--- config.mk ---
export PLATFORM = asap7
export DESIGN_NAME = cache_refill_ctrl
export DESIGN_NICKNAME = d
export VERILOG_FILES = /design/src/rtl/cache_refill_ctrl.sv
export SDC_FILE = /design/constraint.sdc
export NUM_CORES = 1
export LEC_CHECK = 0
export ABC_AREA = 1
export BUFFER_PORTS_ARGS = -buffer_cell BUFx4_ASAP7_75t_R
export CAP_MARGIN = 20
export CORE_ASPECT_RATIO = 1.75
export CORE_MARGIN = 1.2
export CORE_UTILIZATION = 58
export CORNER = BC
export DETAILED_ROUTE_END_ITERATION = 10
export HOLD_SLACK_MARGIN = 3.0
export PLACE_DENSITY = 0.95
export SLEW_MARGIN = 20
export SYNTH_ARGS = -nofsm -noshare
export SYNTH_HDL_FRONTEND = slang
export SYNTH_SLANG_ARGS = --single-unit
--- constraint.sdc ---
# times in ps, capacitances in fF
create_clock -name clk -period 505 [get_ports clk]
set_input_delay 126.25 -clock clk [delete_from_list [all_inputs] [get_ports clk]]
set_output_delay 126.25 -clock clk [all_outputs]
set_load 0.5 [all_outputs]
--- src/rtl/cache_refill_ctrl.sv ---
// Miss-refill controller for a 2-way set-associative data cache.
// Fetches the four words of a missing block over a req/ack bus, then writes the line into the victim way.
module cache_refill_ctrl #(
    parameter int ADDR_WIDTH = 32,
    parameter int WORD_WIDTH = 32,
    parameter int INDEX_BITS = 6
) (
    input  logic                               clk,
    input  logic                               rst_n,
    input  logic                               miss_req,
    input  logic [ADDR_WIDTH-1:0]              miss_addr,
    input  logic                               lru_way,
    output logic                               mem_req,
    output logic [ADDR_WIDTH-1:0]              mem_addr,
    input  logic                               mem_ack,
    input  logic [WORD_WIDTH-1:0]              mem_rdata,
    output logic                               fill_we_way_0,
    output logic                               fill_we_way_1,
    output logic [INDEX_BITS-1:0]              fill_index,
    output logic [ADDR_WIDTH-INDEX_BITS-5:0]   fill_tag,
    output logic [4*WORD_WIDTH-1:0]            fill_data,
    output logic                               busy,
    output logic                               refill_done
);

    localparam int TAG_BITS = ADDR_WIDTH - INDEX_BITS - 4;

    localparam logic [1:0] IDLE  = 2'd0;
    localparam logic [1:0] FETCH = 2'd1;
    localparam logic [1:0] WRITE = 2'd2;

    logic [1:0]              state;
    logic [1:0]              cnt;
    logic [TAG_BITS-1:0]     tag_q;
    logic [INDEX_BITS-1:0]   index_q;
    logic                    victim;
    logic [4*WORD_WIDTH-1:0] line;

    // Byte and block offset of the miss address never matter: the whole block is fetched from word 0.
    logic unused_offset;
    assign unused_offset = ^miss_addr[3:0];

    always_ff @(posedge clk or negedge rst_n) begin
        if (!rst_n) begin
            state   <= IDLE;
            cnt     <= 2'd0;
            tag_q   <= '0;
            index_q <= '0;
            victim  <= 1'b0;
            line    <= '0;
        end else begin
            case (state)
                IDLE: begin
                    if (miss_req) begin
                        tag_q   <= miss_addr[ADDR_WIDTH-1 -: TAG_BITS];
                        index_q <= miss_addr[INDEX_BITS+3:4];
                        victim  <= lru_way;
                        cnt     <= 2'd0;
                        state   <= FETCH;
                    end
                end
                FETCH: begin
                    if (mem_ack) begin
                        for (int k = 0; k < 4; k++) begin
                            if (cnt == 2'(k)) begin
                                line[k*WORD_WIDTH +: WORD_WIDTH] <= mem_rdata;
                            end
                        end
                        // cnt wraps back to 0 after the last word
                        cnt <= cnt + 2'd1;
                        if (cnt == 2'd3) begin
                            state <= WRITE;
                        end
                    end
                end
                WRITE: begin
                    state <= IDLE;
                end
                default: begin
                    state <= IDLE;
                end
            endcase
        end
    end

    always_comb begin
        mem_req       = 1'b0;
        mem_addr      = '0;
        fill_we_way_0 = 1'b0;
        fill_we_way_1 = 1'b0;
        refill_done   = 1'b0;
        if (state == FETCH) begin
            mem_req  = 1'b1;
            mem_addr = {tag_q, index_q, cnt, 2'b00};
        end
        if (state == WRITE) begin
            fill_we_way_0 = ~victim;
            fill_we_way_1 = victim;
            refill_done   = 1'b1;
        end
    end

    assign busy       = (state != IDLE);
    assign fill_index = index_q;
    assign fill_tag   = tag_q;
    assign fill_data  = line;

endmodule
==> results of run 1 <==
where the power goes:
group / internal [mW] / switching, mW
logic: 0.752 / 0.834
clock network: 0.259 / 0.187
registers: 0.804 / 0.121
cell usage after synthesis, types with 19 or more instances:
cell,count
OA21x2,29
DFFASRHQNx1,161
OAI21x1,162
AOI21x1,32
BUFx2,39
NAND3x1,35
BUFx3,19
NOR2x1,64
INVx1,196
NOR3x1,32
NAND2x1,68
how the worst max path moves through the flow:
stage / start / end / slack [ps] / depth (start not counted)
3_5_place_dp: state[1] / mem_addr[31] / 150 / 4
2_1_floorplan: state[0] / mem_addr[3] / 249 / 5
4_1_cts: state[1] / mem_addr[31] / 82 / 4
6_report: state[1] / mem_addr[3] / 81 / 4
3_3_place_gp: state[1] / mem_addr[3] / 151 / 4
5_1_grt: state[1] / mem_addr[31] / 73 / 4
critical path: stages, from the launching register on:
cell,delay (ps)
DFFASRHQNx1,72
NAND2x1,78
BUFx3,43
NOR2x2,12
BUFx4,21
layout make-up:
class,count,share of cell area (%)
Sequential cell,161,37.5
Multi-Input combinational cell,432,30.3
Timing Repair Buffer,267,16.7
Inverter,199,5.39
Tie cell,163,4.38
Clock buffer,25,2.85
Tap cell,142,2.55
Clock inverter,6,0.332
cells by family (layout without fill, tap and decap cells):
| kind of cell | Yosys count | after routing | synth area share [%] |
|---|---|---|---|
| flops | 161 | 161 | 49.3 |
| simple gates | 208 | 208 | 19.0 |
| compound gates | 224 | 224 | 20.7 |
| other cells | 2 | 163 | 0.0706 |
| buf+inv | 260 | 497 | 11.0 |
routing by layer:
layer | track usage, % | share of wire (%) | wire (µm) | vias up
M7 | 0 | 0 | 0 | -
M6 | 0 | 0 | 0 | 0
M5 | 5.60 | 7.0 | 208 | 2
M4 | 5.89 | 13 | 376 | 196
M3 | 27.0 | 53 | 1580 | 711
M2 | 22.7 | 27 | 800 | 4811
M1 | - | - | - | 3216
flip-flops by register name, indices dropped and copies added, names as in the netlist:
signal,count
fill_data,128
cnt,2
fill_index,6
state,2
victim,1
fill_tag,22
==> impl_metrics.ini, run 1 <==
[run_status]
status = finished, final reports clean

[placed_design]
dpl_cell_area_um2 = 157
place_ws_ps = 150
hpwl_mm = 2.19
placed_cells = 1364
port-buffer-count = 255
gp_congestion = 0.566

[floorplanning]
start_util_pct = 58.9
die_h_um = 21.7
die_w_um = 13.4
core_um2 = 210
dieArea_um2 = 292
rows = 71
ioPinCount = 262

[clock_tree]
post-cts-setup-buffer-count = 0
h-tree-depth = 4
cts_max_path_buffers = 2
cts_tree = built
clk_pin_slew_ps = 13
numCtsBuffers = 17
cts-root-buf = BUFx4
clock_latency_ps = 62
cts_hold_buf = 0
cts_sinks = 161
cts-resized-gates = 0

[critical_path]
start_kind = flip-flop
cp_max_fo = 16
worst_ep_required_time_ps = 379
worst_setup_path_end_kind = primary output
cp.arrival_ps = 298
path_class = flip-flop to primary output
r2r_setup_slack_ps = 154
rr_worst_depth = 6
reg2reg_to = fill_data[67]
r2r-start = state[1]

[timing]
setup_ws_ps = 80.6
final-setup-viol-count = 0
holdWs_ps = 44.6
max_slew_margin_pct = 12.4
maxSlewViolCount = 0
fin_crit_ps = 424
tns_ps = 0
rsz0062_at_grt = no
hold_viol = 0
fin_skew_ps = 3.05
worst_pin_slew_ps = 280
max_freq_mhz = 2360
period_share_pct = 84.0

[finish]
antenna_cells = 0
drive_gt1_share_pct = 26.9
register_area_um2 = 61.0
final_cell_mix = 256 x BUFx4, 196 x INVx1, 162 x OAI21x1, 161 x DFFASRHQNx1, 161 x TIEHIx1
instances_no_fill = 1395
nFillCells = 878
finalInstanceArea_um2 = 163
fin_nets = 1310
final_common_cell = BUFx4
syn_to_final_growth_pct = 31.3
multi_input_area_um2 = 49.3
fin_util_pct = 77.4

[synthesis]
netlist.area_leader.share_pct = 49.3
synth_top_flop_cell = DFFASRHQNx1
synth_cell_types = 25
netlist_instances = 855
synth_top_area_cell = DFFASRHQNx1
ys.warnings.count = 1
synthArstFlopShare_pct = 100
synth_seq_cells = 161
avgSynthCellArea_um2 = 0.145
netlist_area_um2 = 124
synth_seq_area_share_pct = 49.3
synth_area_leaders = DFFASRHQNx1 49%, OAI21x1 15%, INVx1 6.9%, NAND2x1 4.8%, NAND3x1 4.5%

[power_and_ir_drop]
irDropWorstVdd_v = 0.00871
power_density_mw_per_mm2 = 18200
leakage_nw = 73.9
power_mw = 2.96

[detailed_routing]
drt-total-wl_mm = 2.97
viasPerCell = 6.41
first_iter_violations = 114
wl_per_cell_um = 2.13
first_pass_iters = 4
drc = 0
ant_nets = 0
num_vias = 8936

[global_routing]
grt_usage_pct = 12.5
overflow = 0
grt_max_degree = 105
grt_first_pass_wirelength_mm = 4.65
grt_pass1_vias = 8659

[run]
maxCapViolations = 0

[hold_path]
hold_depth = 3
hp-start = fill_data[102]
holdCritPathClass = flip-flop to flip-flop
worstHoldEndpoint = fill_data[102]
Note: power is estimated with default switching activity, not from simulation.
==> inputs of run 2 (changes only) <==
--- a/config.mk
+++ b/config.mk
@@ -10,11 +10,11 @@
 export CAP_MARGIN = 20
 export CORE_ASPECT_RATIO = 1.75
 export CORE_MARGIN = 1.2
-export CORE_UTILIZATION = 58
+export CORE_UTILIZATION = 49
 export CORNER = BC
 export DETAILED_ROUTE_END_ITERATION = 10
 export HOLD_SLACK_MARGIN = 3.0
-export PLACE_DENSITY = 0.95
+export PLACE_DENSITY = 0.91
 export SLEW_MARGIN = 20
 export SYNTH_ARGS = -nofsm -noshare
 export SYNTH_HDL_FRONTEND = slang
==> constraint.sdc (replaced) <==
# times in ps, capacitances in fF
create_clock -name clk -period 370 [get_ports clk]
set_input_delay 92.5 -clock clk [delete_from_list [all_inputs] [get_ports clk]]
set_output_delay 92.5 -clock clk [all_outputs]
set_load 0.5 [all_outputs]
==> run 2 against run 1 <==
Compared with the run above: critical path depth grew 1; cell area grew 0.89%; critical endpoint is now mem_addr[25]; sequential share of layout area shrank 0.33 points; clock skew grew 1.0 ps; global-route usage shrank 1.5 points; routed wire length grew 0.20%; register-to-register slack lost 33 ps; non-clock buffer count grew 8; sequential power grew 36%; largest power group unchanged.
==> impl_metrics.ini, run 2 (synthesis results as in run 1) <==
[run_status]
status = finished, final reports clean

[clock_tree]
cts_hold_buf = 0
cts_tree = built
cts_sinks = 161
cts_max_path_buffers = 2
cts-root-buf = BUFx4
numCtsBuffers = 17
cts-resized-gates = 0
clock_latency_ps = 64
h-tree-depth = 4
clk_pin_slew_ps = 13
post-cts-setup-buffer-count = 0

[timing]
maxSlewViolCount = 0
max_slew_margin_pct = 25.5
worst_pin_slew_ps = 239
max_freq_mhz = 2780
tns_ps = 0
rsz0062_at_grt = no
final-setup-viol-count = 0
hold_viol = 0
holdWs_ps = 32.3
fin_crit_ps = 359
fin_skew_ps = 4.09
period_share_pct = 97.1

[floorplanning]
core_um2 = 248
start_util_pct = 49.9
ioPinCount = 262
dieArea_um2 = 338
rows = 77
die_w_um = 14.4
die_h_um = 23.4

[finish]
nFillCells = 1140
final_common_cell = BUFx4
final_cell_mix = 256 x BUFx4, 196 x INVx1, 162 x OAI21x1, 161 x DFFASRHQNx1, 161 x TIEHIx1
register_area_um2 = 61.0
largest_reg_flops = 128
antenna_cells = 0
syn_to_final_growth_pct = 32.5
drive_gt1_share_pct = 27.4
multi_input_area_um2 = 49.3
fin_nets = 1318

[global_routing]
grt_first_pass_wirelength_mm = 4.64
grt_usage_pct = 11.0
grt_pass1_vias = 8373
overflow = 0
grt_max_degree = 80

[power_and_ir_drop]
power.switching_mw = 1.55
clkPwrFrac_pct = 15.2
power_mw = 4.04
p_comb_share_pct = 53.6
p_int_mw = 2.49
p_sw_share_pct = 38.4
irDropWorstVdd_v = 0.00905
power_density_mw_per_mm2 = 24600
leakage_nw = 75.2
seq_power_share_pct = 31.2

[critical_path]
path_buf_inv = 3
worst_ep_required_time_ps = 278
slowest_stage = DFFASRHQNx1
crit_path_cell_trace = INVx3 -> NAND2x1 -> BUFx3 -> NOR2x1 -> BUFx4
cp_max_fo = 30
max_stage_delay_ps = 68
path_class = flip-flop to primary output
start_kind = flip-flop
worst_setup_path_end_kind = primary output
r2r_setup_slack_ps = 121
cp.arrival_ps = 267
cpLargestDelayFamily = buffers and inverters

[detailed_routing]
num_vias = 8879
first_pass_iters = 3
drc = 0
wl_m3_mm = 1.63
ant_nets = 0
drt-total-wl_mm = 2.98
viasPerCell = 6.27
routed.top_layer = M5
first_iter_violations = 232
wl_per_cell_um = 2.10
wl_m4_um = 291
m2_length_um = 869

[placed_design]
gp_congestion = 0.572
port-buffer-count = 255
hpwl_mm = 2.26

[run]
maxCapViolations = 0

[hold_path]
holdCritPathClass = input port to async pin
==> run 2: worst reg2reg max path: stages, from the launching register on <==
cell and delay, ps:
DFFASRHQNx1 68, INVx3 17, NAND3x2 17, BUFx3 50
NOR3x1 68, NOR2x1 11
==> run 2: through the flow <==
step,cell area (µm²),setup slack [ps],util [%],std cells
2_1_floorplan,131,148,-,1016
3_3_place_gp,159,90.0,64.0,1384
3_5_place_dp,159,86.4,64.0,1384
4_1_cts,164,17.2,66.1,1416
5_1_grt,164,0.734,66.1,1416
6_report,164,10.9,66.1,1416
==> run 2: layout make-up <==
type | count | area share [%]
clock buffers | 25 | 2.89
clock inverters | 7 | 0.329
repair buffers | 275 | 17.1
multi-input cells | 432 | 30.0
well taps | 154 | 2.74
tie cells | 163 | 4.34
flip-flops and latches | 161 | 37.2
inverters | 199 | 5.34
==> run 2: power by group through the flow <==
stage | Clock [mW] | Combinational, mW | Sequential [mW]
after floorplan | 0 | 1.35 | 1.24
after global placement | 0 | 2.15 | 1.27
after detailed placement | 0 | 2.17 | 1.27
after CTS | 0.620 | 2.18 | 1.26
after global routing | 0.642 | 2.27 | 1.27
final | 0.615 | 2.16 | 1.26
==> run 2: routing by layer <==
layer	up-vias	track usage, %
M1	3233	-
M2	4841	20.1
M3	627	24.4
M4	178	4.27
M5	0	4.70
M6	0	0
M7	-	0
==> run 2: path summary, 6_finish.rpt <==
kind / from / end / depth (start not counted)
worst max-delay path: state[0] / mem_addr[25] / 5
worst min-delay path: rst_n / fill_data[124] / 1
worst max register to register: state[0] / fill_data[15] / 5
worst min register to register: fill_data[122] / fill_data[122] / 3
max in group asynchronous: rst_n / fill_data[0] / 2
min in group clk: fill_data[122] / fill_data[122] / 3
==> inputs of run 3 (changes only) <==
--- a/config.mk
+++ b/config.mk
@@ -5,16 +5,14 @@
 export SDC_FILE = /design/constraint.sdc
 export NUM_CORES = 1
 export LEC_CHECK = 0
-export ABC_AREA = 1
 export BUFFER_PORTS_ARGS = -buffer_cell BUFx4_ASAP7_75t_R
 export CAP_MARGIN = 20
 export CORE_ASPECT_RATIO = 1.75
-export CORE_MARGIN = 1.2
-export CORE_UTILIZATION = 49
+export CORE_UTILIZATION = 47
 export CORNER = BC
 export DETAILED_ROUTE_END_ITERATION = 10
 export HOLD_SLACK_MARGIN = 3.0
-export PLACE_DENSITY = 0.91
+export PLACE_DENSITY = 0.9
 export SLEW_MARGIN = 20
 export SYNTH_ARGS = -nofsm -noshare
 export SYNTH_HDL_FRONTEND = slang
==> run 3 against run 2 <==
Compared with the run above: routed wire length is 17% lower; largest power group unchanged; sequential cell count did not move; synthesized cell count down 14%; highest routed layer unchanged.
==> impl_metrics.ini, run 3 <==
[critical_path]
worst_setup_path_end_kind = primary output
endpoint = mem_addr[8]
r2r-start = state[1]
slowest_stage = DFFASRHQNx1
crit_path_cell_trace = BUFx3 -> AND3x1 -> BUFx4
crit_start = state[1]
rr_worst_depth = 4
r2r_setup_slack_ps = 99
max_stage_delay_ps = 79
cp.arrival_ps = 235
worst_ep_required_time_ps = 278
path_class = flip-flop to primary output
reg2reg_to = fill_data[100]
start_kind = flip-flop
cp_max_fo = 24

[detailed_routing]
first_iter_violations = 137
ant_nets = 0
drc = 0
drt-total-wl_mm = 2.47
first_pass_iters = 4
num_vias = 7655
wl_per_cell_um = 1.91
viasPerCell = 5.90

[timing]
maxSlewViolCount = 0
rsz0062_at_grt = no
hold_viol = 0
max_slew_margin_pct = 22.0
period_share_pct = 88.4
fin_skew_ps = 4.66
final-setup-viol-count = 0
holdWs_ps = 35.4
worst_pin_slew_ps = 250
max_freq_mhz = 3060
tns_ps = 0
fin_crit_ps = 327

[synthesis]
synthArstFlopShare_pct = 100
yosys-top-cells-count = 162 x INVx1, 161 x DFFASRHQNx1, 128 x AO21x1
netlist_area_um2 = 107
synth_xor_xnor_area_share_pct = 0
synth_comb_area_leader = simple AND/OR/NAND/NOR gates
avgSynthCellArea_um2 = 0.145
synth_area_leaders = DFFASRHQNx1 57%, AO21x1 11%, NOR2x1 10%, INVx1 6.7%, AO21x2 2.9%
ys.warnings.count = 1
synth_cell_types = 25
yosys.area_share.adder_pct = 0
netlist_instances = 733
synth_seq_cells = 161
netlist.area_leader.share_pct = 57.3
synth_compound_area_share_pct = 13.8
yosysMostFrequentCell = INVx1
synth_top_flop_cell = DFFASRHQNx1
synth_top_area_cell = DFFASRHQNx1
synth_simple_gate_area_share_pct = 16.6
synth_seq_area_share_pct = 57.3

[floorplanning]
start_util_pct = 47.7
die_w_um = 13.4
die_h_um = 21.9
ioPinCount = 262
core_um2 = 224
dieArea_um2 = 293
rows = 73

[finish]
final_cell_mix = 256 x BUFx4, 162 x INVx1, 161 x DFFASRHQNx1, 161 x TIEHIx1, 128 x AO21x1
syn_to_final_growth_pct = 36.2
fin_nets = 1207
drive_gt1_share_pct = 32.4
finalInstanceArea_um2 = 145
final_common_cell = BUFx4
fin_util_pct = 64.9
largest_reg_flops = 128
antenna_cells = 0

[global_routing]
grt_usage_pct = 10.5
grt_max_degree = 76
grt_first_pass_wirelength_mm = 3.85
overflow = 0
grt_pass1_vias = 7303

[clock_tree]
cts_hold_buf = 0
clk_pin_slew_ps = 12
h-tree-depth = 4
cts-resized-gates = 0
cts-root-buf = BUFx4
post-cts-setup-buffer-count = 0
cts_tree = built
clock_latency_ps = 64
numCtsBuffers = 17
cts_max_path_buffers = 2
cts_sinks = 161

[power_and_ir_drop]
power_density_mw_per_mm2 = 25900
irDropWorstVdd_v = 0.00533
leakage_nw = 67.7

[placed_design]
gp_congestion = 0.582
dpl_cell_area_um2 = 140
port-buffer-count = 255
hpwl_mm = 1.89

[run]
maxCapViolations = 0

[run_status]
status = finished, final reports clean

[hold_path]
holdCritPathClass = input port to async pin
## run 3: changes by cell type in the layout (fill, tap and decap cells not counted), sizes merged, moves of 28 or more
cell	change
NOR3	-32
OA21	-28
NAND3	-36
AOI21	-32
INV	-35
AND3	+31
AND2	+32
NOR2	+60
AO21	+157
OAI21	-161
NAND2	-68
## run 3: layer usage
layer	vias up	track usage (%)	routed length [µm]
M6	0	0	0
M5	0	3.97	118
M7	-	0	0
M1	2860	-	-
M3	558	23.1	1330
M4	154	5.16	286
M2	4083	18.9	736
## run 3: report_power, final
| part | switching (mW) | total (mW) | internal, mW |
|---|---|---|---|
| registers | 0.233 | 1.35 | 1.11 |
| clock network | 0.250 | 0.588 | 0.337 |
| logic | 0.670 | 1.82 | 1.15 |
| total | 1.15 | 3.76 | 2.60 |
## run 3: kinds of logic after synthesis
kind of cell | Yosys count
other cells | 2
compound gates | 162
simple gates | 200
flops | 161
buf+inv | 208
## run 3: worst max-delay path, delay by kind of cell (launching register included)
kind,cells,cell delay (ps)
flops,1,79
buf+inv,2,55
simple gates,1,25
## run 3: worst min path at each step
stage	end	slack, ps
after floorplan	cnt[1]	46
after global placement	cnt[1]	51
after detailed placement	cnt[0]	51
after CTS	fill_tag[15]	44
after global routing	fill_data[106]	32
final	fill_data[106]	35
## run 3: area by class of cell
type | count | area, µm²
Tie cell | 163 | 7.13
Clock inverter | 7 | 0.583
Clock buffer | 25 | 4.43
Inverter | 164 | 7.25
Timing Repair Buffer | 269 | 27.4
Fill cell | 1026 | 78.5
Multi-Input combinational cell | 362 | 32.9
Sequential cell | 161 | 61.0
Tap cell | 146 | 4.26
## run 3: through the flow
stage / instances / setup slack [ps] / total power, mW
floorplan: 894 / 155 / 2.40
global placement: 1265 / 84.5 / 3.15
detailed placement: 1265 / 80.7 / 3.19
CTS: 1297 / 45.3 / 3.78
global route: 1297 / 35.2 / 3.88
finish: 1297 / 42.8 / 3.76
